<file path="config.mk">
export PLATFORM = asap7
export DESIGN_NAME = tff_toggle_scheduler_flat
export DESIGN_NICKNAME = d
export VERILOG_FILES = /design/src/rtl/tff_toggle_scheduler_if.sv /design/src/rtl/tff_toggle_scheduler.sv /design/src/flat_wrapper.sv
export SDC_FILE = /design/constraint.sdc
export NUM_CORES = 1
export LEC_CHECK = 0
export ABC_AREA = 1
export BUFFER_PORTS_ARGS = -buffer_cell BUFx2_ASAP7_75t_R
export CORE_MARGIN = 1
export CORE_UTILIZATION = 51
export CORNER = TC
export CTS_CLUSTER_SIZE = 40
export DETAILED_ROUTE_END_ITERATION = 6
export HOLD_SLACK_MARGIN = 3.0
export PLACE_DENSITY = 0.78
export SLEW_MARGIN = 10
export SYNTH_ARGS = -nofsm -noshare
export SYNTH_HDL_FRONTEND = slang
export SYNTH_SLANG_ARGS = --single-unit
export TNS_END_PERCENT = 30
</file>
<file path="constraint.sdc">
# times in ps, capacitances in fF
create_clock -name clk -period 422 [get_ports clk]
set_input_delay 21.1 -clock clk [delete_from_list [all_inputs] [get_ports clk]]
set_output_delay 21.1 -clock clk [all_outputs]
set_load 2 [all_outputs]
</file>
<file path="src/rtl/tff_toggle_scheduler_if.sv">
// Requester-side bundle for the shared toggle-flip-flop scheduler:
// per-requester burst requests in, grant/completion/toggle-enable out.
interface tff_toggle_scheduler_if #(
    parameter int NREQ  = 4,
    parameter int NTFF  = 8,
    parameter int CNT_W = 4
);
    localparam int IDX_W = $clog2(NTFF);
    localparam int OWN_W = $clog2(NREQ);

    logic [NREQ-1:0]       req;
    logic [NREQ*IDX_W-1:0] req_idx;
    logic [NREQ*CNT_W-1:0] req_cnt;
    logic                  abort;
    logic [NREQ-1:0]       gnt;
    logic [NREQ-1:0]       done;
    logic                  aborted;
    logic [NTFF-1:0]       t_en;
    logic                  busy;
    logic [OWN_W-1:0]      owner;

    modport master (
        output req, req_idx, req_cnt, abort,
        input  gnt, done, aborted, t_en, busy, owner
    );

    modport slave (
        input  req, req_idx, req_cnt, abort,
        output gnt, done, aborted, t_en, busy, owner
    );
endinterface

</file>
<file path="src/rtl/tff_toggle_scheduler.sv">
// Round-robin scheduler sharing one bank of toggle flip-flops between requesters;
// each accepted burst drives one T-enable per clock, then pulses done.
module tff_toggle_scheduler #(
    parameter int NREQ  = 4,
    parameter int NTFF  = 8,
    parameter int CNT_W = 4
) (
    input  logic                  clk,
    input  logic                  rst_n,
    tff_toggle_scheduler_if.slave bus
);
    localparam int IDX_W = $clog2(NTFF);
    localparam int OWN_W = $clog2(NREQ);

    typedef enum logic [1:0] {IDLE, ISSUE, DONE} state_t;

    state_t           state_q, state_n;
    logic [OWN_W-1:0] ptr_q, ptr_n;
    logic [OWN_W-1:0] owner_q, owner_n;
    logic [IDX_W-1:0] idx_q, idx_n;
    logic [CNT_W-1:0] rem_q, rem_n;
    logic [NREQ-1:0]  gnt_q, gnt_n;
    logic [NREQ-1:0]  done_q, done_n;
    logic             aborted_q, aborted_n;
    logic [NTFF-1:0]  t_en_q, t_en_n;
    logic             busy_q, busy_n;

    logic [IDX_W-1:0] idx_arr [NREQ];
    logic [CNT_W-1:0] cnt_arr [NREQ];
    logic             win_found;
    logic [OWN_W-1:0] win_idx;
    logic [OWN_W-1:0] cand_idx;
    int unsigned      cand;

    for (genvar g = 0; g < NREQ; g++) begin : g_split
        assign idx_arr[g] = bus.req_idx[g*IDX_W +: IDX_W];
        assign cnt_arr[g] = bus.req_cnt[g*CNT_W +: CNT_W];
    end

    // First requesting index at or after the pointer, wrapping modulo NREQ.
    always_comb begin
        win_found = 1'b0;
        win_idx   = '0;
        cand      = 0;
        cand_idx  = '0;
        for (int unsigned k = 0; k < NREQ; k++) begin
            cand = 32'(ptr_q) + k;
            if (cand >= NREQ) cand = cand - NREQ;
            cand_idx = cand[OWN_W-1:0];
            if (!win_found && bus.req[cand_idx]) begin
                win_found = 1'b1;
                win_idx   = cand_idx;
            end
        end
    end

    always_comb begin
        state_n   = state_q;
        ptr_n     = ptr_q;
        owner_n   = owner_q;
        idx_n     = idx_q;
        rem_n     = rem_q;
        gnt_n     = '0;
        done_n    = '0;
        aborted_n = 1'b0;
        t_en_n    = '0;
        case (state_q)
            IDLE: begin
                if (win_found) begin
                    owner_n        = win_idx;
                    idx_n          = idx_arr[win_idx];
                    gnt_n[win_idx] = 1'b1;
                    state_n        = ISSUE;
                    // A zero-length burst spends its gnt cycle in ISSUE with t_en
                    // held low, so done lands exactly one cycle after gnt.
                    if (cnt_arr[win_idx] != '0) begin
                        t_en_n[idx_arr[win_idx]] = 1'b1;
                        rem_n = cnt_arr[win_idx] - 1'b1;
                    end else begin
                        rem_n = '0;
                    end
                end
            end
            ISSUE: begin
                if (t_en_q == '0 || rem_q == '0) begin
                    state_n         = DONE;
                    done_n[owner_q] = 1'b1;
                end else if (bus.abort) begin
                    state_n         = DONE;
                    done_n[owner_q] = 1'b1;
                    aborted_n       = 1'b1;
                end else begin
                    t_en_n[idx_q] = 1'b1;
                    rem_n         = rem_q - 1'b1;
                end
            end
            DONE: begin
                state_n = IDLE;
                ptr_n   = (owner_q == OWN_W'(NREQ - 1)) ? '0 : owner_q + 1'b1;
            end
            default: state_n = IDLE;
        endcase
        busy_n = (state_n != IDLE);
    end

    always_ff @(posedge clk or negedge rst_n) begin
        if (!rst_n) begin
            state_q   <= IDLE;
            ptr_q     <= '0;
            owner_q   <= '0;
            idx_q     <= '0;
            rem_q     <= '0;
            gnt_q     <= '0;
            done_q    <= '0;
            aborted_q <= 1'b0;
            t_en_q    <= '0;
            busy_q    <= 1'b0;
        end else begin
            state_q   <= state_n;
            ptr_q     <= ptr_n;
            owner_q   <= owner_n;
            idx_q     <= idx_n;
            rem_q     <= rem_n;
            gnt_q     <= gnt_n;
            done_q    <= done_n;
            aborted_q <= aborted_n;
            t_en_q    <= t_en_n;
            busy_q    <= busy_n;
        end
    end

    assign bus.gnt     = gnt_q;
    assign bus.done    = done_q;
    assign bus.aborted = aborted_q;
    assign bus.t_en    = t_en_q;
    assign bus.busy    = busy_q;
    assign bus.owner   = owner_q;
endmodule
</file>
<file path="src/flat_wrapper.sv">
// flat-port wrapper written by rule: the top's interface ports become plain ports
module tff_toggle_scheduler_flat 
#(
    parameter int NREQ  = 4,
    parameter int NTFF  = 8,
    parameter int CNT_W = 4
)
  (clk, rst_n, bus_req, bus_req_idx, bus_req_cnt, bus_abort, bus_gnt, bus_done, bus_aborted, bus_t_en, bus_busy, bus_owner);
  tff_toggle_scheduler_if #(.NREQ(NREQ), .NTFF(NTFF), .CNT_W(CNT_W)) bus_i ();
  input  logic clk;
  input  logic rst_n;
  input wire logic [$bits(bus_i.req)-1:0] bus_req;
  input wire logic [$bits(bus_i.req_idx)-1:0] bus_req_idx;
  input wire logic [$bits(bus_i.req_cnt)-1:0] bus_req_cnt;
  input wire logic [$bits(bus_i.abort)-1:0] bus_abort;
  output wire logic [$bits(bus_i.gnt)-1:0] bus_gnt;
  output wire logic [$bits(bus_i.done)-1:0] bus_done;
  output wire logic [$bits(bus_i.aborted)-1:0] bus_aborted;
  output wire logic [$bits(bus_i.t_en)-1:0] bus_t_en;
  output wire logic [$bits(bus_i.busy)-1:0] bus_busy;
  output wire logic [$bits(bus_i.owner)-1:0] bus_owner;
  assign bus_i.req = bus_req;
  assign bus_i.req_idx = bus_req_idx;
  assign bus_i.req_cnt = bus_req_cnt;
  assign bus_i.abort = bus_abort;
  assign bus_gnt = bus_i.gnt;
  assign bus_done = bus_i.done;
  assign bus_aborted = bus_i.aborted;
  assign bus_t_en = bus_i.t_en;
  assign bus_busy = bus_i.busy;
  assign bus_owner = bus_i.owner;
  tff_toggle_scheduler #(.NREQ(NREQ), .NTFF(NTFF), .CNT_W(CNT_W)) u_core (.clk(clk), .rst_n(rst_n), .bus(bus_i));
endmodule
</file>
# Yosys cells after proc, flatten, opt, wreduce, memory -nomap -nowiden
# Index checks and enable logic that the tools add are counted.
totals:
  reg_bits: 31
  inputBits: 35
  output_inout_bits: 20
  word_cells: 120
op_classes:
  n_addsub: 10
  order_cmp: 17
  eq_ne: 6
  mux: 57
  n_bitwise: 1
  reduce_logical: 19
ops:
  columns: ["operator", "count"]
  rows:
  - ["4-bit two-way mux", 11]
  - ["8-bit two-way mux", 4]
  - ["2-bit two-way mux", 12]
  - ["2-bit by 3-bit < comparator with 1-bit output, second input constant", 6]
  - ["8-bit one-hot mux with 2 select lines", 1]
  - ["1-bit two-way mux", 15]
  - ["3-bit >= comparator, second input constant", 4]
  - ["1-bit binary-select mux with 2-bit select", 4]
  - ["4-bit binary-select mux with 2-bit select", 1]
  - ["8-bit logical NOT", 1]
  - ["3-bit by 4-bit < comparator with 1-bit output, second input constant", 2]
  - ["4-bit one-hot mux with 2 select lines", 1]
  - ["2-bit by 1-bit subtractor with 2-bit output, second input constant", 4]
  - ["4-bit by 1-bit subtractor with 4-bit output, second input constant", 2]
  - ["1-bit logical AND", 7]
  - ["2-bit by 2-bit adder with 3-bit output, second input constant", 2]
  - ["3-bit binary-select mux with 2-bit select", 1]
  - ["1-bit demux with 3-bit select", 2]
  - ["3-bit by 1-bit >= comparator with 1-bit output, second input constant", 2]
  - ["3-bit two-way mux", 2]
  - ["1-bit demux with 2-bit select", 2]
  - ["2-bit == test, second input constant", 2]
  - ["2-bit by 1-bit >= comparator with 1-bit output, second input constant", 2]
  - ["4-bit logical NOT", 1]
  - ["other kinds (15)", 19]

# Longest topological paths before layout
# Gate-level depths: netlist (run 1).
depth:
  ltp_word: 25
  depth_mapped: 18

# Least setup slack after synthesis (run 1)
# No wires, ideal clock.
synth_timing:
  kind: "flip-flop to flip-flop"
  startpoint: "register u_core.ptr_q[0]"
  endpoint: "register u_core.t_en_q[0] (netlist: u_core.bus.t_en[0])"
  setup_time_ps: 24.2
  t_arrival_ps: 390.0
  path_slack_ps: 7.8
  stages_incl_launch_ff: 17
  path_cell_list: "DFFASRHQNx1 BUFx6f BUFx12f NOR2x2 NOR2x2 NAND2x2 OAI21x1 NAND2x2 OAI21x1 BUFx6f NOR2x1 OAI21x1 NAND2x2 NOR2x2 NAND2x2 INVx4 OAI21x1"
synth_between:
  elab_chain_len: 25
  elab_cells_between_ends: 53
synth_lines:
  columns: ["item", "line_no", "source"]
  rows:
  - ["from (decl)", "tff_toggle_scheduler.sv:18", "logic [OWN_W-1:0] ptr_q, ptr_n;"]
  - ["from (signal assigned)", "tff_toggle_scheduler.sv:120", "ptr_q <= ptr_n;"]
  - ["branches (longest 23 deep; another with 2-bit by 1-bit adder with 3-bit output)", null, null]
  - ["8-bit two-way mux *", "tff_toggle_scheduler.sv:69", "if (win_found) begin"]
  - ["8-bit one-hot mux with 2 select lines *", "tff_toggle_scheduler.sv:67", "case (state_q)"]
  - ["net u_core.t_en_n[0]", "tff_toggle_scheduler.sv:25", "logic [NTFF-1:0] t_en_q, t_en_n;"]
  - ["to (signal assigned)", "tff_toggle_scheduler.sv:127", "t_en_q <= t_en_n;"]
  - ["to (decl)", "tff_toggle_scheduler.sv:25", null]
# Mark *: on every way through the listed nets, which the timed path passes. The select of a mux whose other input is x is not followed.
# A chain may end at the register's enable or synchronous reset.

# Worst setup path after layout (run 1)
layout_timing:
  startpoint: "register u_core.ptr_q[0]"
  endpoint: "register u_core.t_en_q[7] (netlist: u_core.bus.t_en[7])"
# The elaborated chain is that of the path after synthesis.

==> impl_metrics.tcl, run 1 <==
set metrics [dict create \
    path_common_cell "NOR2x2" \
    fin_ws_ps 6.57 \
    drt_iter0_markers 13 \
    netlist_area_um2 38.0 \
    area_growth_pct 25.7 \
    rsz0062_at_grt "true" \
    hold_viol_final 0 \
    clk_transition_reported_paths_ps 31 \
    final_core_util 0.664 \
    grt_pass1_vias 2806 \
    syn_avg_cell_area_um2 0.118 \
    routed_wl_um 724 \
    layout-drive-gt1-share 0.309 \
    worst-path-max-fanout 12 \
    yosys.area_share.simple 0.362 \
    synthAdderAreaFrac 0 \
    synth_cell_type_count 27 \
    setup-tns-final_ps 0 \
    max_freq_ghz 2.41 \
    drc 0 \
    yosysSeqAreaShare 0.309 \
    grtUsageTotal 0.0817 \
    synth-warning-count 1 \
    antenna_left 0 \
    gp_congestion 0.562 \
    start_kind "flop" \
    cts-root-buf "BUFx2" \
    yosys.cell_count.top_type "INVx1" \
    synth_top_area_frac 0.309 \
    worstHoldPathType "in2async" \
    coreArea_um2 71.9 \
    critPathArrivalTime_ps 449 \
    status "complete, no violations" \
    grt_pass1_wl_mm 1.20 \
    drv_slew 0 \
    fp.dieArea_um2 113 \
    ys.flop_type "DFFASRHQNx1" \
    synth_comb_area_leader "simple AND/OR/NAND/NOR gates" \
    hpwlAfterDp_um 589 \
    finalSetupViolCount 0 \
    wl_per_cell_um 1.46 \
    overflow 0 \
    portBuffers 54 \
    skew_ps 4.82 \
    ios 55 \
    holdWs_ps 2.43 \
    synthTopCellsByArea "DFFASRHQNx1 (31%), NAND2x1 (11%), NOR2x1 (10%)" \
    design.final.nets 467 \
    grt_max_degree 32 \
    slowest_stage "DFFASRHQNx1" \
    critPathMaxStageDelay_ps 65 \
    tritoncts "done" \
    drt-vias-per-instance 5.89 \
    synth_seq_cells 31 \
    fin_crit_ps 415 \
    num_rows 31 \
    numCtsBuffers 5 \
    async_reset_ff_frac 1.00 \
    initial_core_util 0.529 \
    critPathKind "reg2reg" \
    netlist_instances 322 \
    h-tree-depth 2 \
    synth_compound_area_frac 0.218 \
    clk_latency_ps 51 \
    maxCapViolations 0 \
    cts_max_path_buffers 2 \
    num_antenna_cells 0 \
    endpoint_kind "flop" \
    die_w_um 10.6 \
    dr.pass1.iters 4 \
    synth_xor_area_frac 0.0127 \
    pre_cts_slack_ps -0.695 \
    worstPathRequired_ps 456 \
    synth_area_leader_cell "DFFASRHQNx1" \
    die_y_um 10.6 \
    max_slew_margin 0.566 \
    cp_cell_sequence "BUFx6f > BUFx3 > NOR2x2 > NOR2x2 > NAND2x2 > OAI21x1 > NAND2x2 > OAI21x1 > BUFx3 > INVx4 > NAND2x1 > AOI21x1 > NOR2x2 > NOR2x1 > AND2x2 > AO21x2" \
    clock-sinks 31 \
    worstMarginPinSlew_ps 139 \
    finalCritPeriodShare 0.984 \
    synth_commonest_cells "INVx1 (54), NAND2x1 (49), NOR2x1 (45), OAI21x1 (32), DFFASRHQNx1 (31)" \
    num_vias 2916 \
]
what timing repair did:
| item | in CTS | in global routing |
|---|---|---|
| endpoints found under the setup margin | 5 | 11 |
| hold buffers | 3 | 0 |
| pin swaps | 0 | 5 |
| gates cloned | 0 | 1 |
| hold endpoints to repair | 32 | 0 |
| setup buffers | 4 | 8 |
| gates resized for setup | 0 | 3 |
metrics by stage:
step | area [um2] | std cells
floorplan | 39.3 | 352
global placement | 45.3 | 471
detailed placement | 45.3 | 471
CTS | 46.9 | 486
global route | 47.7 | 495
finish | 47.7 | 495
per-layer routing:
layer  wire length, um  track usage  up-vias  share of wire
M7                   0            0        -              0
M3                 371        0.171      158           0.51
M6                   0            0        0              0
M5                  27       0.0272        0          0.037
M2                 255        0.174     1535           0.35
M4                  70       0.0239       32          0.097
M1                   -            -     1191              -
layout make-up:
type,count,area (um2)
tie,31,1.36
tap,62,1.81
fill,425,24.1
multi-input combinational,223,22.5
clock buffer,8,0.977
sequential,31,11.8
timing repair buffer,81,6.60
inverter,59,2.73
registers in the layout (all words and copies together) (netlist names), 2 cells and up:
signal            flops
u_core.ptr_q          2
u_core.bus.t_en       8
u_core.idx_q          3
u_core.bus.owner      2
u_core.bus.gnt        4
u_core.state_q        2
u_core.rem_q          4
u_core.bus.done       4
cells in the final DEF (no fill, tap or decap), drive strengths merged:
| cell | count |
|---|---|
| TIEHI | 31 |
| AND2 | 19 |
| NOR3 | 1 |
| AOI21 | 26 |
| XNOR2 | 2 |
| OA21 | 3 |
| AND4 | 1 |
| NAND2 | 54 |
| AND3 | 9 |
| OAI21 | 32 |
| OAI22 | 1 |
| NOR2 | 53 |
| INV | 59 |
| DFFASRHQN | 31 |
| OR4 | 9 |
| BUF | 89 |
| XOR2 | 1 |
| AO21 | 12 |
final timing paths:
kind / start / end / slack, ps / cells past startpoint
max: u_core.ptr_q[0] / u_core.bus.t_en[7] / 7 / 16
min: rst_n / u_core.rem_q[3] / 2 / 2
max reg2reg: u_core.ptr_q[0] / u_core.bus.t_en[7] / 7 / 16
min reg2reg: u_core.rem_q[3] / u_core.rem_q[3] / 70 / 2
max in group asynchronous: rst_n / u_core.bus.gnt[0] / 385 / 2
min in group clk: bus_abort / u_core.bus.aborted / 18 / 4
cells by family (layout without fill, tap and decap cells):
group | after synthesis | in the layout
AND/OR/NAND/NOR | 146 | 146
AO/OA/AOI/OAI | 74 | 74
buffers and inverters | 67 | 148
flip-flops | 31 | 31
XOR/XNOR | 3 | 3
other | 1 | 31
worst max-delay path: cells and delay by family, from the launching register on:
family                 cells  cell delay [ps]
AOI/OAI and AO/OA          4               80
buffers and inverters      4              109
DFF                        1               65
and+or+nand+nor            8              137
Power of run 1 is not shown: default switching activity piles up to over one toggle a cycle in this logic, so the estimate is an artifact.
==> run 2, diff against run 1 <==
--- a/config.mk
+++ b/config.mk
@@ -5,10 +5,9 @@
 export SDC_FILE = /design/constraint.sdc
 export NUM_CORES = 1
 export LEC_CHECK = 0
-export ABC_AREA = 1
 export BUFFER_PORTS_ARGS = -buffer_cell BUFx2_ASAP7_75t_R
 export CORE_MARGIN = 1
-export CORE_UTILIZATION = 51
+export CORE_UTILIZATION = 49
 export CORNER = TC
 export CTS_CLUSTER_SIZE = 40
 export DETAILED_ROUTE_END_ITERATION = 6
==> impl_metrics.tcl, run 2 <==
set metrics [dict create \
    drc 0 \
    h-tree-depth 2 \
    yosysSeqAreaShare 0.423 \
    power_frac_comb 0.572 \
    final_area_um2 34.8 \
    synth_cell_type_count 32 \
    synth_top_area_frac 0.423 \
    cts_max_path_buffers 2 \
    cp_num_buf_inv 0 \
    clk_latency_ps 50 \
    final_common_cell "BUFx2" \
    clock-sinks 31 \
    pre_cts_slack_ps 47.0 \
    drt_iter0_markers 24 \
    num_vias 2048 \
    pwr-share-clk 0.114 \
    ir_drop_mv 3.22 \
    clk_transition_reported_paths_ps 28 \
    area_growth_pct 25.3 \
    die_y_um 9.53 \
    design.final.nets 320 \
    status "complete, no violations" \
    netlist_instances 199 \
    fin_crit_ps 383 \
    layout-drive-gt1-share 0.354 \
    maxCapViolations 0 \
    finalCritPeriodShare 0.906 \
    grt_pass1_vias 1856 \
    portBuffers 54 \
    tritoncts "done" \
    worst-path-max-fanout 17 \
    largest_reg_flops 8 \
    wl_m3_um 202 \
    max_slew_margin 0.568 \
    ys.flop_type "DFFASRHQNx1" \
    setup-tns-final_ps 0 \
    cts_resized 0 \
    synth_commonest_cells "INVx1 (34), DFFASRHQNx1 (31), AND3x1 (26), AO21x1 (16), NAND2x1 (10)" \
    cts-root-buf "BUFx2" \
    grt_pass1_wl_um 801 \
    critPathArrivalTime_ps 415 \
    synth_area_leader_cell "DFFASRHQNx1" \
    routed_wl_um 467 \
    critPathMaxStageDelay_ps 85 \
    coreArea_um2 54.7 \
    syn_avg_cell_area_um2 0.140 \
    ios 55 \
    overflow 0 \
    synth-warning-count 1 \
    async_reset_ff_frac 1.00 \
    critPathTopFamily "compound AO/OA/AOI/OAI gates" \
    synthTopCellsByArea "DFFASRHQNx1 (42%), AND3x1 (8.2%), AO211x2 (6.7%)" \
    drt-vias-per-instance 6.04 \
    num_antenna_cells 0 \
    holdWs_ps 1.57 \
    grt_max_degree 32 \
    start_kind "flop" \
    cellInternalPower_mw 0.293 \
    p_switching_mw 0.208 \
    leakage_nw 22.0 \
    drv_slew 0 \
    wirelength_m2_um 178 \
    grtUsageTotal 0.0680 \
    antenna_left 0 \
    yosys.cell_count.top_type "INVx1" \
    worstMarginPinSlew_ps 138 \
    worstPathRequired_ps 455 \
    cp_cell_sequence "OR3x1 > AO21x2 > NAND2x2 > AO211x2 > AO222x2 > OA211x2 > AO33x2" \
    gp_congestion 0.504 \
    finalSetupViolCount 0 \
    hpwlAfterDp_um 387 \
    pwr-share-seq 0.313 \
    slowest_stage "DFFASRHQNx1" \
    swShare 0.415 \
    max_freq_ghz 2.61 \
    netlist_area_um2 27.8 \
    dr.pass1.iters 2 \
    die_w_um 9.53 \
    rsz0062_at_grt "false" \
    fp.dieArea_um2 90.9 \
    placed_area_um2 33.9 \
    numCtsBuffers 5 \
    fin_ws_ps 39.5 \
    hold_viol_final 0 \
    num_rows 27 \
    endpoint_kind "flop" \
    wl_per_cell_um 1.38 \
    critPathKind "reg2reg" \
    powerDensity_nw_per_um2 14400 \
    final_core_util 0.637 \
    wl_m4_um 71 \
    skew_ps 4.39 \
    synth_seq_cells 31 \
    layout_common_cells "BUFx2 (61), INVx1 (34), DFFASRHQNx1 (31), TIEHIx1 (31), AND3x1 (26)" \
    worstHoldPathType "in2async" \
    initial_core_util 0.508 \
]
## run 2: changes by cell type in the layout (fill, tap and decap cells not counted), sizes merged, moves of 24 or more
cell / change
AOI21: -24
NAND2: -43
INV: -25
BUF: -26
NOR2: -45
OAI21: -30
## run 2: what timing repair did
action,in CTS,in global routing
hold buffers,2,0
setup buffers,0,0
endpoints found under the hold margin,33,0
## run 2: metrics by stage
stage	std cells	total power, mW
floorplan	229	0.406
global placement	330	0.444
detailed placement	330	0.446
CTS	339	0.502
global route	339	0.522
finish	339	0.501
## run 2: kinds of logic after synthesis
kind of cell              count (synthesis)  share of synthesized area
and+or+nand+nor                          70                      0.227
xor gates and xnor gates                  1                    0.00577
buffers and inverters                    41                     0.0781
AOI/OAI and AO/OA                        55                      0.265
DFF                                      31                      0.423
other                                     1                    0.00157
## run 2: worst reg2reg max path, stage delays in order, from the launching register on
cell	delay, ps
DFFASRHQNx1	85
OR3x1	37
AO21x2	44
NAND2x2	52
AO211x2	47
AO222x2	36
OA211x2	34
AO33x2	31
## run 2: final timing paths
path | startpoint | slack (ps) | end | cells after the start
max | u_core.ptr_q[1] | 39 | u_core.bus.t_en[0] | 7
min | rst_n | 2 | u_core.ptr_q[1] | 2
max reg2reg | u_core.ptr_q[1] | 39 | u_core.bus.t_en[0] | 7
min reg2reg | u_core.rem_q[3] | 69 | u_core.rem_q[3] | 2
max in group asynchronous | rst_n | 383 | u_core.bus.gnt[1] | 2
min in group clk | bus_abort | 9 | u_core.bus.aborted | 4
## run 2: power by group through the flow
stage / clock network, mW / registers, mW / logic (mW)
5_1_grt: 0.0600 / 0.159 / 0.302
3_3_place_gp: 0 / 0.159 / 0.285
6_report: 0.0572 / 0.157 / 0.287
2_1_floorplan: 0 / 0.156 / 0.251
3_5_place_dp: 0 / 0.160 / 0.286
4_1_cts: 0.0579 / 0.157 / 0.287
## run 2: per-layer routing
metal  vias to the layer above  track usage  part of all wire
M1                         836            -                 -
M2                        1048        0.155              0.38
M3                         144        0.121              0.43
M4                          20       0.0349              0.15
M5                           0       0.0254             0.032
M6                           0            0                 0
M7                           -            0                 0
## run 2: area by class of cell
class                      count  area, um2
multi-input combinational    126       13.8
tie                           31       1.36
inverter                      34       1.49
clock buffer                   7      0.744
tap                           54       1.57
timing repair buffer          56       4.08
sequential                    31       11.8
fill                         309       19.9
(Power assumes the default switching activity.)
==> run 3, diff against run 2 <==
==> constraint.sdc (replaced) <==
# times in ps, capacitances in fF
create_clock -name clk -period 350 [get_ports clk]
set_input_delay 17.5 -clock clk [delete_from_list [all_inputs] [get_ports clk]]
set_output_delay 17.5 -clock clk [all_outputs]
set_load 2 [all_outputs]
==> impl_metrics.tcl, run 3 (synthesis gave the netlist of run 2 again) <==
set metrics [dict create \
    wl_per_cell_um 1.50 \
    numCtsBuffers 5 \
    worstMarginPinSlew_ps 111 \
    ir_drop_mv 3.94 \
    area_growth_pct 33.7 \
    hold_depth 4 \
    die_w_um 9.53 \
    fin_ws_ps 4.52 \
    placed_area_um2 35.0 \
    cts_max_path_buffers 2 \
    r2r-end "u_core.bus.t_en[0]" \
    overflow 0 \
    clock-sinks 31 \
    cp_num_buf_inv 0 \
    critPathKind "reg2reg" \
    worst-path-max-fanout 6 \
    worstPathRequired_ps 394 \
    worstHoldPathType "in2reg" \
    critPathTopFamily "compound AO/OA/AOI/OAI gates" \
    routed_wl_um 544 \
    layout-drive-gt1-share 0.406 \
    hold_viol_final 0 \
    num_antenna_cells 0 \
    die_y_um 9.53 \
    rr_startpoint "u_core.ptr_q[1]" \
    grt_pass1_wl_um 935 \
    grt_max_degree 25 \
    setup-tns-final_ps 0 \
    antenna_left 0 \
    fin_cells 362 \
    placed_cells 341 \
    max_slew_margin 0.654 \
    critPathArrivalTime_ps 390 \
    final_area_um2 37.2 \
    slowest_stage "DFFASRHQNx1" \
    cts-root-buf "BUFx2" \
    grt_pass1_vias 2121 \
    fin_crit_ps 345 \
    final_common_cell "BUFx2" \
    hold_start "bus_abort" \
    start_kind "flop" \
    drt-vias-per-instance 6.23 \
    gp_congestion 0.529 \
    drt_iter0_markers 14 \
    grtUsageTotal 0.0782 \
    reg2reg_depth 7 \
    skew_ps 4.34 \
    portBuffers 54 \
    maxCapViolations 0 \
    hold_path_end "u_core.bus.aborted" \
    endpoint_kind "flop" \
    max_freq_ghz 2.89 \
    status "complete, no violations" \
    drv_slew 0 \
    finalCritPeriodShare 0.987 \
    leakage_nw 25.1 \
    h-tree-depth 2 \
    r2r_slack_ps 5 \
    initial_core_util 0.508 \
    powerDensity_nw_per_um2 17700 \
    fp.dieArea_um2 90.9 \
    cp_cell_sequence "OR3x1 > AO21x2 > AND3x1 > AO211x2 > AO222x2 > OA211x2 > AO33x2" \
    tritoncts "done" \
    num_rows 27 \
    coreArea_um2 54.7 \
    design.final.nets 343 \
    num_vias 2255 \
    pre_cts_slack_ps 1.89 \
    rsz0062_at_grt "true" \
    clk_transition_reported_paths_ps 30 \
    drc 0 \
    finalSetupViolCount 0 \
    critPathMaxStageDelay_ps 83 \
    layout_common_cells "BUFx2 (63), INVx1 (34), DFFASRHQNx1 (31), TIEHIx1 (31), AND3x1 (26)" \
    totalPowerFinal_mw 0.659 \
    hpwlAfterDp_um 425 \
    ios 55 \
    dr.pass1.iters 4 \
    clk_latency_ps 50 \
    largest_reg_flops 8 \
]
==> run 3: cell count changes in the layout (fill, tap and decap cells not counted), sizes merged <==
cell,previous run,this run
BUF,63,83
NAND2,11,12
OA211,2,3
AO21,17,18
==> run 3: per-layer routing <==
layer	global-route usage	vias up	part of all wire	routed length (um)
M4	0.0390	18	0.14	76
M6	0	0	0	0
M2	0.169	1175	0.35	193
M1	-	888	-	-
M5	0.0259	0	0.031	17
M3	0.150	174	0.47	256
M7	0	-	0	0
==> run 3: worst max-delay path by stage <==
stage	to	slack (ps)	cells after the start	startpoint
after detailed placement	u_core.bus.t_en[0]	2	7	u_core.ptr_q[0]
after global routing	u_core.bus.t_en[0]	-5	8	u_core.ptr_q[1]
final	u_core.bus.t_en[0]	5	7	u_core.ptr_q[1]
after global placement	u_core.bus.t_en[0]	6	7	u_core.ptr_q[1]
after CTS	u_core.bus.t_en[0]	1	7	u_core.ptr_q[1]
after floorplan	u_core.bus.t_en[0]	5	8	u_core.ptr_q[1]
==> run 3: area by class of cell <==
class                   instances  area [um2]
fillers                       280        17.5
multi-input cells             129        14.3
flip-flops and latches         31        11.8
repair buffers                 76        5.95
well taps                      54        1.57
inverters                      34        1.49
tie cells                      31        1.36
clock buffers                   7       0.744
==> run 3: where the power goes <==
group,switching [mW],internal [mW]
combinational,0.199,0.201
clock,0.0342,0.0360
sequential,0.0363,0.152
==> run 3: timing repair <==
action | in CTS | in global routing
endpoints found under the setup margin | 1 | 10
resized for setup | 4 | 3
pin swaps | 6 | 8
setup buffers | 4 | 3
cloned | 2 | 1
endpoints found under the hold margin | 33 | 0
hold buffers | 4 | 0
==> run 3: tightest hold or removal path, stage by stage <==
cell	delay (ps)
BUFx2	15
BUFx2	20
INVx1	10
NOR2x1	10
==> run 3: stage by stage <==
step	utilization	hold WS, ps
after floorplan	-	-3.66
after global placement	0.639	44.0
after detailed placement	0.639	44.9
after CTS	0.670	4.09
after global routing	0.679	4.12
final	0.679	4.74
